===== config.mk =====
export PLATFORM = asap7
export DESIGN_NAME = m_pinreduce_harness_flat
export DESIGN_NICKNAME = d
export VERILOG_FILES = /design/src/rtl/m_pinreduce_harness_if.sv /design/src/rtl/m_pinreduce_harness.sv /design/src/flat_wrapper.sv
export SDC_FILE = /design/constraint.sdc
export NUM_CORES = 1
export LEC_CHECK = 0
export BUFFER_PORTS_ARGS = -buffer_cell BUFx2_ASAP7_75t_R
export CAP_MARGIN = 10
export CORE_MARGIN = 1.5
export CORE_UTILIZATION = 55
export CORNER = BC
export DETAILED_ROUTE_END_ITERATION = 8
export GPL_TIMING_DRIVEN = 0
export PLACE_DENSITY = 0.82
export SLEW_MARGIN = 40
export SYNTH_ARGS = -nofsm -noshare
export SYNTH_HDL_FRONTEND = slang
export SYNTH_SLANG_ARGS = --single-unit

===== constraint.sdc =====
# times in ps, capacitances in fF
create_clock -name CLK_I -period 160 [get_ports CLK_I]
set_input_delay 8 -clock CLK_I [delete_from_list [all_inputs] [get_ports CLK_I]]
set_output_delay 8 -clock CLK_I [all_outputs]
set_load 1 [all_outputs]

===== src/rtl/m_pinreduce_harness_if.sv =====
// Pin-side bundle of the pin-reduction harness: serial expander input, observed
// core buses and the signature readout.
interface m_pinreduce_harness_if #(
   parameter int IWIDTH = 32,
   parameter int OWIDTH = 32,
   parameter int NBUS   = 2
);
   logic                     ser_i;
   logic                     ser_en_i;
   logic [IWIDTH-1:0]        dat_o;
   logic [NBUS*OWIDTH-1:0]   obs_i;
   logic                     obs_vld_i;
   logic                     clr_i;
   logic                     unload_i;
   logic                     busy_o;
   logic                     sig_o;

   modport master (
      output ser_i, ser_en_i, obs_i, obs_vld_i, clr_i, unload_i,
      input  dat_o, busy_o, sig_o
   );

   modport slave (
      input  ser_i, ser_en_i, obs_i, obs_vld_i, clr_i, unload_i,
      output dat_o, busy_o, sig_o
   );
endinterface


===== src/rtl/m_pinreduce_harness.sv =====
// Pin-reduction harness: serial-to-parallel DAT_I expander plus a MISR that folds the
// observed core buses into a signature shifted out on one pin. Optional HARNESS_SAMPLECNT_EN.
module m_pinreduce_harness #(
   parameter int               IWIDTH = 32,
   parameter int               OWIDTH = 32,
   parameter int               NBUS   = 2,
   parameter int               MISRW  = 16,
   parameter logic [MISRW-1:0] POLY   = 16'h1021
) (
   input logic                CLK_I,
   input logic                RST_N_I,
   m_pinreduce_harness_if.slave bus
);

`ifdef HARNESS_SAMPLECNT_EN
   localparam int ULEN = MISRW + 16;
`else
   localparam int ULEN = MISRW;
`endif
   localparam int CW     = $clog2(ULEN);
   localparam int TOTW   = NBUS * OWIDTH;
   localparam int NCHUNK = (TOTW + MISRW - 1) / MISRW;
   localparam int PADW   = NCHUNK * MISRW;

   typedef enum logic {IDLE, UNLOAD} state_t;

   logic [IWIDTH-1:0] dat_q, dat_shift;
   logic [MISRW-1:0]  misr_q, misr_next, fold;
   logic [PADW-1:0]   obs_pad;
   logic              parity_q;
   logic [ULEN-1:0]   shadow_q, shadow_d, snap;
   logic [CW-1:0]     cnt_q, cnt_d;
   logic              busy_q, busy_d;
   state_t            state_q, state_d;

   generate
      if (IWIDTH == 1) begin : g_one
         assign dat_shift = bus.ser_i;
      end else begin : g_wide
         assign dat_shift = {dat_q[IWIDTH-2:0], bus.ser_i};
      end
   endgenerate

   always_ff @(posedge CLK_I or negedge RST_N_I) begin
      if (!RST_N_I)
         dat_q <= '0;
      else if (bus.ser_en_i)
         dat_q <= dat_shift;
   end

   // Upper chunk is zero-padded so any bus width folds into whole MISR words.
   assign obs_pad = PADW'(bus.obs_i);

   always_comb begin
      fold = '0;
      for (int i = 0; i < NCHUNK; i++)
         fold = fold ^ obs_pad[i*MISRW +: MISRW];
   end

   always_comb begin
      misr_next = misr_q;
      if (bus.clr_i)
         misr_next = '0;
      else if (bus.obs_vld_i)
         misr_next = {misr_q[MISRW-2:0], 1'b0} ^ (misr_q[MISRW-1] ? POLY : '0) ^ fold;
   end

   always_ff @(posedge CLK_I or negedge RST_N_I) begin
      if (!RST_N_I) begin
         misr_q   <= '0;
         parity_q <= 1'b0;
      end else begin
         misr_q   <= misr_next;
         parity_q <= ^misr_q;
      end
   end

`ifdef HARNESS_SAMPLECNT_EN
   logic [15:0] count_q;

   always_ff @(posedge CLK_I or negedge RST_N_I) begin
      if (!RST_N_I)
         count_q <= '0;
      else if (bus.clr_i)
         count_q <= '0;
      else if (bus.obs_vld_i)
         count_q <= count_q + 16'd1;
   end

   assign snap = {misr_q, count_q};
`else
   assign snap = misr_q;
`endif

   always_ff @(posedge CLK_I or negedge RST_N_I) begin
      if (!RST_N_I) begin
         state_q  <= IDLE;
         shadow_q <= '0;
         cnt_q    <= '0;
         busy_q   <= 1'b0;
      end else begin
         state_q  <= state_d;
         shadow_q <= shadow_d;
         cnt_q    <= cnt_d;
         busy_q   <= busy_d;
      end
   end

   // The snapshot takes the pre-edge MISR, so compression can run on during unload.
   always_comb begin
      state_d  = state_q;
      shadow_d = shadow_q;
      cnt_d    = cnt_q;
      busy_d   = busy_q;
      case (state_q)
         IDLE: begin
            if (bus.unload_i) begin
               shadow_d = snap;
               cnt_d    = CW'(ULEN - 1);
               busy_d   = 1'b1;
               state_d  = UNLOAD;
            end
         end
         UNLOAD: begin
            shadow_d = {shadow_q[ULEN-2:0], 1'b0};
            if (cnt_q == '0) begin
               busy_d  = 1'b0;
               state_d = IDLE;
            end else begin
               cnt_d = cnt_q - CW'(1);
            end
         end
         default: state_d = IDLE;
      endcase
   end

   assign bus.dat_o  = dat_q;
   assign bus.busy_o = busy_q;
   assign bus.sig_o  = busy_q ? shadow_q[ULEN-1] : parity_q;

endmodule

===== src/flat_wrapper.sv =====
// flat-port wrapper written by rule: the top's interface ports become plain ports
module m_pinreduce_harness_flat 
#(
   parameter int               IWIDTH = 32,
   parameter int               OWIDTH = 32,
   parameter int               NBUS   = 2,
   parameter int               MISRW  = 16,
   parameter logic [MISRW-1:0] POLY   = 16'h1021
)
  (CLK_I, RST_N_I, bus_ser_i, bus_ser_en_i, bus_obs_i, bus_obs_vld_i, bus_clr_i, bus_unload_i, bus_dat_o, bus_busy_o, bus_sig_o);
  m_pinreduce_harness_if #(.IWIDTH(IWIDTH), .OWIDTH(OWIDTH), .NBUS(NBUS)) bus_i ();
  input logic CLK_I;
  input logic RST_N_I;
  input wire logic [$bits(bus_i.ser_i)-1:0] bus_ser_i;
  input wire logic [$bits(bus_i.ser_en_i)-1:0] bus_ser_en_i;
  input wire logic [$bits(bus_i.obs_i)-1:0] bus_obs_i;
  input wire logic [$bits(bus_i.obs_vld_i)-1:0] bus_obs_vld_i;
  input wire logic [$bits(bus_i.clr_i)-1:0] bus_clr_i;
  input wire logic [$bits(bus_i.unload_i)-1:0] bus_unload_i;
  output wire logic [$bits(bus_i.dat_o)-1:0] bus_dat_o;
  output wire logic [$bits(bus_i.busy_o)-1:0] bus_busy_o;
  output wire logic [$bits(bus_i.sig_o)-1:0] bus_sig_o;
  assign bus_i.ser_i = bus_ser_i;
  assign bus_i.ser_en_i = bus_ser_en_i;
  assign bus_i.obs_i = bus_obs_i;
  assign bus_i.obs_vld_i = bus_obs_vld_i;
  assign bus_i.clr_i = bus_clr_i;
  assign bus_i.unload_i = bus_unload_i;
  assign bus_dat_o = bus_i.dat_o;
  assign bus_busy_o = bus_i.busy_o;
  assign bus_sig_o = bus_i.sig_o;
  m_pinreduce_harness #(.IWIDTH(IWIDTH), .OWIDTH(OWIDTH), .NBUS(NBUS), .MISRW(MISRW), .POLY(POLY)) u_core (.CLK_I(CLK_I), .RST_N_I(RST_N_I), .bus(bus_i));
endmodule

==> results of run 1 <==
[power breakdown]
part	leakage (nW)	switching [mW]	internal [mW]
Combinational	33.3	0.437	0.612
Sequential	8.33	0.116	0.806
Clock	1.29	0.243	0.214
[worst paths after layout]
check | to | start | cells after the start
max | u_core.parity_q | u_core.misr_q[8] | 4
min | u_core.misr_q[12] | RST_N_I | 3
max reg2reg | u_core.parity_q | u_core.misr_q[8] | 4
min reg2reg | u_core.cnt_q[2] | u_core.cnt_q[3] | 1
max in group asynchronous | u_core.shadow_q[12] | RST_N_I | 4
min in group CLK_I | u_core.misr_q[5] | bus_obs_vld_i | 5
[area by class of cell]
class | instances | area (um^2) | area share, %
clock inverter | 3 | 0.2770 | 0.3650
sequential | 71 | 26.91 | 35.46
inverter | 51 | 2.245 | 2.958
tap | 74 | 2.158 | 2.843
buffer | 19 | 1.633 | 2.151
multi-input combinational | 229 | 28.02 | 36.92
tie | 71 | 3.106 | 4.091
clock buffer | 13 | 1.414 | 1.863
timing repair buffer | 136 | 10.13 | 13.35
[per-stage QoR]
step	util, %	TNS [ps]	setup slack [ps]	power (mW)
6_report	73.67	0	1.823	2.428
5_1_grt	73.67	-0.2696	-0.2696	2.508
3_5_place_dp	69.42	-0.8078	-0.8078	1.945
2_1_floorplan	-	0	7.522	1.748
3_3_place_gp	69.41	0	1.118	1.928
4_1_cts	73.26	0	0.1792	2.425
[registers in the layout (all words and copies together) (netlist names)]
signal             count
u_core.bus.dat_o      32
u_core.parity_q        1
u_core.shadow_q       16
u_core.bus.busy_o      1
u_core.cnt_q           4
u_core.state_q         1
u_core.misr_q         16
[kinds of logic after synthesis]
logic type,Yosys count,synth area share (%)
buf+inv,70,6.589
flops,71,45.73
simple gates,58,8.620
compound gates,91,17.04
xor+xnor,80,21.95
other cells,1,0.07431
[Yosys cell counts (all sizes together)]
cell       instances  area (um^2)
AO221              1       0.1458
AO21              19        1.662
DFFASRHQN         71        26.91
NAND2             53        4.636
INV               51        2.245
AND3               1      0.08748
OR2                2       0.1750
OAI21              1       0.1166
AOI22              1       0.1458
AO22               1       0.1312
OAI22             14        2.041
OA21              35        3.572
AOI21              3       0.3499
XNOR2             76        12.26
XOR2               4       0.6561
BUF               19        1.633
OR3                1      0.08748
OA211             16        1.866
TIEHI              1      0.04374
NOR2               1      0.08748
[layer usage]
metal / track usage, % / up-vias / wire, um
M1: - / 1524 / -
M2: 15.82 / 2157 / 383
M3: 15.59 / 249 / 555
M4: 3.549 / 54 / 113
M5: 2.849 / 0 / 52
M6: 0 / 0 / 0
M7: 0 / - / 0
[timing repair]
action	CTS	global route
hold buffers	19	1
endpoints found under the hold margin	91	1
setup endpoints to repair	1	1
setup buffers	10	4
pin swaps	0	1
[worst max-delay path, stage by stage (launching register included)]
cell and delay (ps):
DFFASRHQNx1 60, XNOR2x2 29, XNOR2x1 18, XNOR2x1 19, XNOR2x1 18
==> flow_metrics.tcl, run 1 <==
set metrics [dict create \
    p_per_area_nw_per_um2 31990 \
    maxSlewViolCount 0 \
    placed_cell_area_um2 71.53 \
    start_util_pct 57.12 \
    synth-seq-area-share_pct 45.73 \
    root_buffer "BUFx2" \
    core_region_area_um2 103.0 \
    skew_ps 4.246 \
    clock_sinks 71 \
    clock.fmax_ghz 6.322 \
    vias_per_cell 5.973 \
    cts_tree "built" \
    synth_cells 371 \
    final_cell_area_um2 75.90 \
    setup_viol 0 \
    finalNonFillerCells 667 \
    drc 0 \
    clkTransAtPathRegs_ps 27 \
    yosys_warnings 1 \
    ir_drop_mv 12.83 \
    drtIter0Drc 70 \
    whs_ps 2.504 \
    min_path_type "in -> async" \
    die_area_um2 178.1 \
    dp_cells 617 \
    hold_viol_final 0 \
    leakage_nw 42.92 \
    io_buffers 102 \
    grt_max_degree 66 \
    wirelength_um 1105 \
    tightest_slew_ps 152.3 \
    cts_resized 0 \
    postSynthAreaPerCell_um2 0.1586 \
    die_w_um 13.34 \
    layout_common_cells "BUFx2, XNOR2x2, DFFASRHQNx1, TIEHIx1, NAND2x1" \
    final_common_cell "BUFx2" \
    maxCapViolCount 0 \
    clock_latency_ps 47 \
    required_ps 192 \
    startpoint_type "flip-flop" \
    fill_cells 495 \
    slew_headroom_pct 52.42 \
    min_period_ps 158.2 \
    cp_max_fo 4 \
    grt_first_pass_wirelength_um 1814 \
    drive_above_1_share_pct 50.42 \
    clk_path_buf_depth 2 \
    routed_wire_length_per_instance_um 1.657 \
    pin_count 105 \
    syn_area_um2 58.86 \
    critical_path_class "reg -> reg" \
    finalNetCount 659 \
    r2r_slack_ps 2 \
    antennaDiodeCount 0 \
    htree_levels 3 \
    hpwl_um 844.9 \
    antenna_left 0 \
    critPathCaptureType "flip-flop" \
    grt_usage_pct 7.710 \
    arrival_ps 190 \
    status "finished, final reports clean" \
    num_vias 3984 \
    synth_seq_cells 71 \
    cts_buffers 9 \
    die_h_um 13.34 \
    syn_to_final_growth_pct 28.96 \
    fin_crit_sh_pct 98.86 \
    first_pass_iters 3 \
    synth.distinct_cells 26 \
    rows 37 \
    globalplace.congestion 0.5354 \
    grt-ovfl-total 0 \
    grt_pass1_vias 3891 \
]
(Power assumes the default switching activity.)
==> run 2, diff against run 1 <==
CTS_BUF_LIST = BUFx8_ASAP7_75t_R   (was default)
HOLD_SLACK_MARGIN = 8.0   (was default)
==> flow_metrics.tcl, run 2 (synthesized netlist as in run 1, its figures left out) <==
set metrics [dict create \
    vias_per_cell 5.993 \
    clock.fmax_ghz 6.310 \
    min_path_type "in -> async" \
    htree_levels 3 \
    root_buffer "BUFx8" \
    min_period_ps 158.5 \
    hpwl_um 844.9 \
    start_util_pct 57.12 \
    core_region_area_um2 103.0 \
    clock_sinks 71 \
    largest_register_ffs 32 \
    grt_first_pass_wirelength_um 1808 \
    status "finished, final reports clean" \
    drc 0 \
    layout_common_cells "BUFx2, XNOR2x2, DFFASRHQNx1, TIEHIx1, NAND2x1" \
    worst-r2r-cell-count 4 \
    ir_drop_mv 14.02 \
    rows 37 \
    rr_endpoint "u_core.parity_q" \
    critPathCaptureType "flip-flop" \
    cts_tree "built" \
    drtIter0Drc 93 \
    placed_cell_area_um2 71.53 \
    p_per_area_nw_per_um2 33730 \
    die_area_um2 178.1 \
    r2r_slack_ps 2 \
    final_common_cell "BUFx2" \
    clock_latency_ps 41 \
    grt-ovfl-total 0 \
    antennaDiodeCount 0 \
    grt_usage_pct 7.661 \
    arrival_ps 184 \
    routed_wire_length_per_instance_um 1.675 \
    num_vias 4003 \
    cts_buffers 9 \
    syn_to_final_growth_pct 30.39 \
    fill_cells 483 \
    cts_resized 0 \
    required_ps 185 \
    hold_viol_final 0 \
    slew_headroom_pct 47.05 \
    critical_path_class "reg -> reg" \
    drive_above_1_share_pct 50.51 \
    clk_path_buf_depth 2 \
    grt_max_degree 68 \
    cp_max_fo 4 \
    io_buffers 102 \
    leakage_nw 43.91 \
    rr_startpoint "u_core.misr_q[5]" \
    pin_count 105 \
    cp_cell_sequence "XOR2x2, XNOR2x2, XNOR2x1, XNOR2x1" \
    maxSlewViolCount 0 \
    grt_setup_unrepaired "false" \
    die_w_um 13.34 \
    first_pass_iters 4 \
    startpoint_type "flip-flop" \
    cp_common_cell "XNOR2x1" \
    fin_crit_sh_pct 99.05 \
    die_h_um 13.34 \
    p_total_mw 2.589 \
    antenna_left 0 \
    cpMaxStageDelayCell "DFFASRHQNx1" \
    globalplace.congestion 0.5354 \
    slowest_delay_ps 54 \
    finalNetCount 660 \
    maxCapViolCount 0 \
    tightest_slew_ps 169.4 \
    setup_viol 0 \
    wirelength_um 1119 \
    grt_pass1_vias 3901 \
    skew_ps 2.465 \
    clkTransAtPathRegs_ps 12 \
    final_cell_area_um2 76.75 \
]
run 2: cell types whose count changed in the layout (fill, tap and decap cells not counted):
cell    delta
INVx2      +1
BUFx12     -1
BUFx2     -10
BUFx8      +9
BUFx3      +2
run 2: repair_timing:
action / in CTS / in global routing
setup buffers: 6 / 10
endpoints found under the setup margin: 1 / 1
gates cloned: 0 / 0
hold endpoints to repair: 84 / 0
hold buffers: 19 / 0
run 2: layer usage:
layer / track usage [%] / vias to the layer above / routed length (um)
M7: 0 / - / 0
M6: 0 / 0 / 0
M5: 3.624 / 0 / 58
M4: 2.950 / 56 / 110
M3: 15.57 / 257 / 555
M2: 15.44 / 2163 / 394
M1: - / 1527 / -
run 2: cell type report:
| class | count | area, um^2 | share of cell area (%) |
|---|---|---|---|
| Multi-Input combinational cell | 229 | 28.02 | 36.51 |
| Sequential cell | 71 | 26.91 | 35.07 |
| Timing Repair Buffer | 137 | 10.24 | 13.34 |
| Tie cell | 71 | 3.106 | 4.046 |
| Inverter | 51 | 2.245 | 2.926 |
| Tap cell | 74 | 2.158 | 2.812 |
| Clock buffer | 12 | 2.100 | 2.736 |
| Buffer | 19 | 1.633 | 2.128 |
| Clock inverter | 4 | 0.3353 | 0.4369 |
run 2: worst max-delay path by stage:
stage               slack (ps)              end               from  depth (start not counted)
floorplan                    8  u_core.parity_q  u_core.misr_q[10]                          4
global placement             1  u_core.parity_q  u_core.misr_q[10]                          4
detailed placement        -0.8  u_core.parity_q  u_core.misr_q[10]                          4
CTS                        0.7  u_core.parity_q  u_core.misr_q[14]                          4
global route               0.6  u_core.parity_q   u_core.misr_q[5]                          4
finish                       2  u_core.parity_q   u_core.misr_q[5]                          4
run 2: report_power, final:
| group | internal (mW) | switching (mW) |
|---|---|---|
| sequential | 0.812 | 0.120 |
| combinational | 0.615 | 0.436 |
| clock | 0.351 | 0.254 |
| total | 1.78 | 0.810 |
run 2: through the flow:
stage                     cells  hold WS, ps  util [%]  setup WS, ps  setup TNS (ps)
after floorplan             441       -8.904         -         7.522               0
after global placement      617        20.03     69.41         1.118               0
after detailed placement    617        20.16     69.42       -0.8078         -0.8078
after CTS                   658        10.22     73.64        0.6648               0
after global routing        668        10.50     74.49        0.5795               0
final                       668        10.35     74.49         1.527               0
run 2: critical path, delay by kind of cell, from the launching register on:
| family | cells | cell delay, ps |
|---|---|---|
| flip-flops | 1 | 54 |
| XOR/XNOR | 4 | 88 |
==> run 3, diff against run 2 <==
GPL_TIMING_DRIVEN = default   (was 0)
==> flow_metrics.tcl, run 3 (synthesized netlist as in run 1, its figures left out) <==
set metrics [dict create \
    htree_levels 3 \
    hpwl_um 847.7 \
    min_path_type "in -> reg" \
    arrival_ps 179 \
    critPathCaptureType "flip-flop" \
    p_total_mw 2.537 \
    p_per_area_nw_per_um2 33560 \
    layout_common_cells "BUFx2, XNOR2x2, DFFASRHQNx1, TIEHIx1, NAND2x1" \
    clock.fmax_ghz 6.586 \
    die_h_um 13.34 \
    die_area_um2 178.1 \
    maxCapViolCount 0 \
    final_common_cell "BUFx2" \
    io_buffers 104 \
    drtIter0Drc 109 \
    syn_to_final_growth_pct 28.41 \
    clock_sinks 71 \
    clock_latency_ps 41 \
    slowest_delay_ps 47 \
    skew_ps 2.857 \
    cp_cell_sequence "XOR2x1, XNOR2x2, XNOR2x1, AOI21x1, BUFx2" \
    drc 0 \
    rows 37 \
    wl_m2_um 362 \
    fin_setup_tns_ps 0 \
    drive_above_1_share_pct 49.31 \
    r2r_slack_ps 8 \
    first_pass_iters 3 \
    finalNetCount 646 \
    cpMaxStageDelayCell "DFFASRHQNx1" \
    setup_viol 0 \
    grt_usage_pct 7.543 \
    clk_path_buf_depth 2 \
    worst-r2r-cell-count 5 \
    ctsHoldBuffers 15 \
    cts_setup_buffers 0 \
    grt_first_pass_wirelength_um 1766 \
    critical_path_class "reg -> reg" \
    wirelength_um 1068 \
    grt_max_degree 65 \
    cp_max_fo 2 \
    pin_count 105 \
    antenna_left 0 \
    core_region_area_um2 103.0 \
    cts_tree "built" \
    cts_buffers 9 \
    routed_wire_length_per_instance_um 1.633 \
    die_w_um 13.34 \
    globalplace.congestion 0.5303 \
    hold_viol_final 0 \
    rr_endpoint "u_core.misr_q[5]" \
    dr_wl_m3_um 515 \
    fin_crit_sh_pct 94.90 \
    start_util_pct 57.12 \
    grt_setup_unrepaired "false" \
    min_period_ps 151.8 \
    min-delay-start "bus_obs_i[5]" \
    required_ps 187 \
    rr_startpoint "u_core.misr_q[15]" \
    clkTransAtPathRegs_ps 12 \
    grt-ovfl-total 0 \
    whs_ps 9.832 \
    status "finished, final reports clean" \
    grt_pass1_vias 3736 \
    largest_register_ffs 32 \
    num_vias 3851 \
    leakage_nw 43.00 \
    maxSlewViolCount 0 \
    startpoint_type "flip-flop" \
    antennaDiodeCount 0 \
    whs_path_depth 5 \
    min_to "u_core.misr_q[5]" \
    vias_per_cell 5.888 \
    ir_drop_mv 12.89 \
    cts_resized 0 \
    m4WireLength_um 136 \
    slew_headroom_pct 71.17 \
    tightest_slew_ps 92.24 \
    root_buffer "BUFx8" \
]
-- run 3: changes by cell type in the layout (fill, tap and decap cells not counted) --
cell	before	now
BUFx6f	2	3
BUFx3	18	20
BUFx2	134	119
INVx5	1	3
INVx4	2	1
BUFx8	12	10
INVx3	0	1
BUFx4f	2	0
-- run 3: worst max path at each step --
stage | cells after the start | end | start
after floorplan | 4 | u_core.parity_q | u_core.misr_q[10]
after global placement | 4 | u_core.parity_q | u_core.misr_q[10]
final | 5 | u_core.misr_q[5] | u_core.misr_q[15]
after detailed placement | 4 | u_core.parity_q | u_core.misr_q[10]
after global routing | 5 | u_core.misr_q[5] | u_core.misr_q[15]
after CTS | 5 | u_core.misr_q[5] | u_core.misr_q[15]
-- run 3: area by class of cell --
class | count | area (um^2)
clock buffer | 10 | 1.750
clock inverter | 6 | 0.5249
fill | 460 | 27.45
inverter | 51 | 2.245
multi-input combinational | 229 | 28.02
sequential | 71 | 26.91
tap | 74 | 2.158
tie | 71 | 3.106
timing repair buffer | 142 | 10.86
-- run 3: power by group --
group          internal [mW]  total, mW  switching, mW
combinational          0.608       1.04          0.433
sequential             0.811      0.921          0.111
clock                  0.305      0.574          0.269
-- run 3: critical path: cells and delay by family (launching register included) --
family / cells / cell delay, ps
DFF: 1 / 47
xor gates and xnor gates: 3 / 69
AOI/OAI and AO/OA: 1 / 9
buffers and inverters: 1 / 13
-- run 3: metal layers --
metal | global-route usage [%] | part of all wire [%] | vias up
M1 | - | - | 1500
M2 | 15.66 | 34 | 2057
M3 | 14.44 | 48 | 235
M4 | 3.771 | 13 | 59
M5 | 3.373 | 5.1 | 0
M6 | 0 | 0 | 0
M7 | 0 | 0 | -
-- run 3: through the flow --
step	cell area (um^2)	instances	setup slack, ps	util [%]
after global placement	72.21	623	19.30	70.09
after CTS	75.58	654	7.620	73.36
final	75.58	654	8.155	73.36
after floorplan	61.92	441	7.522	-
after global routing	75.58	654	5.240	73.36
after detailed placement	72.21	623	16.80	70.09
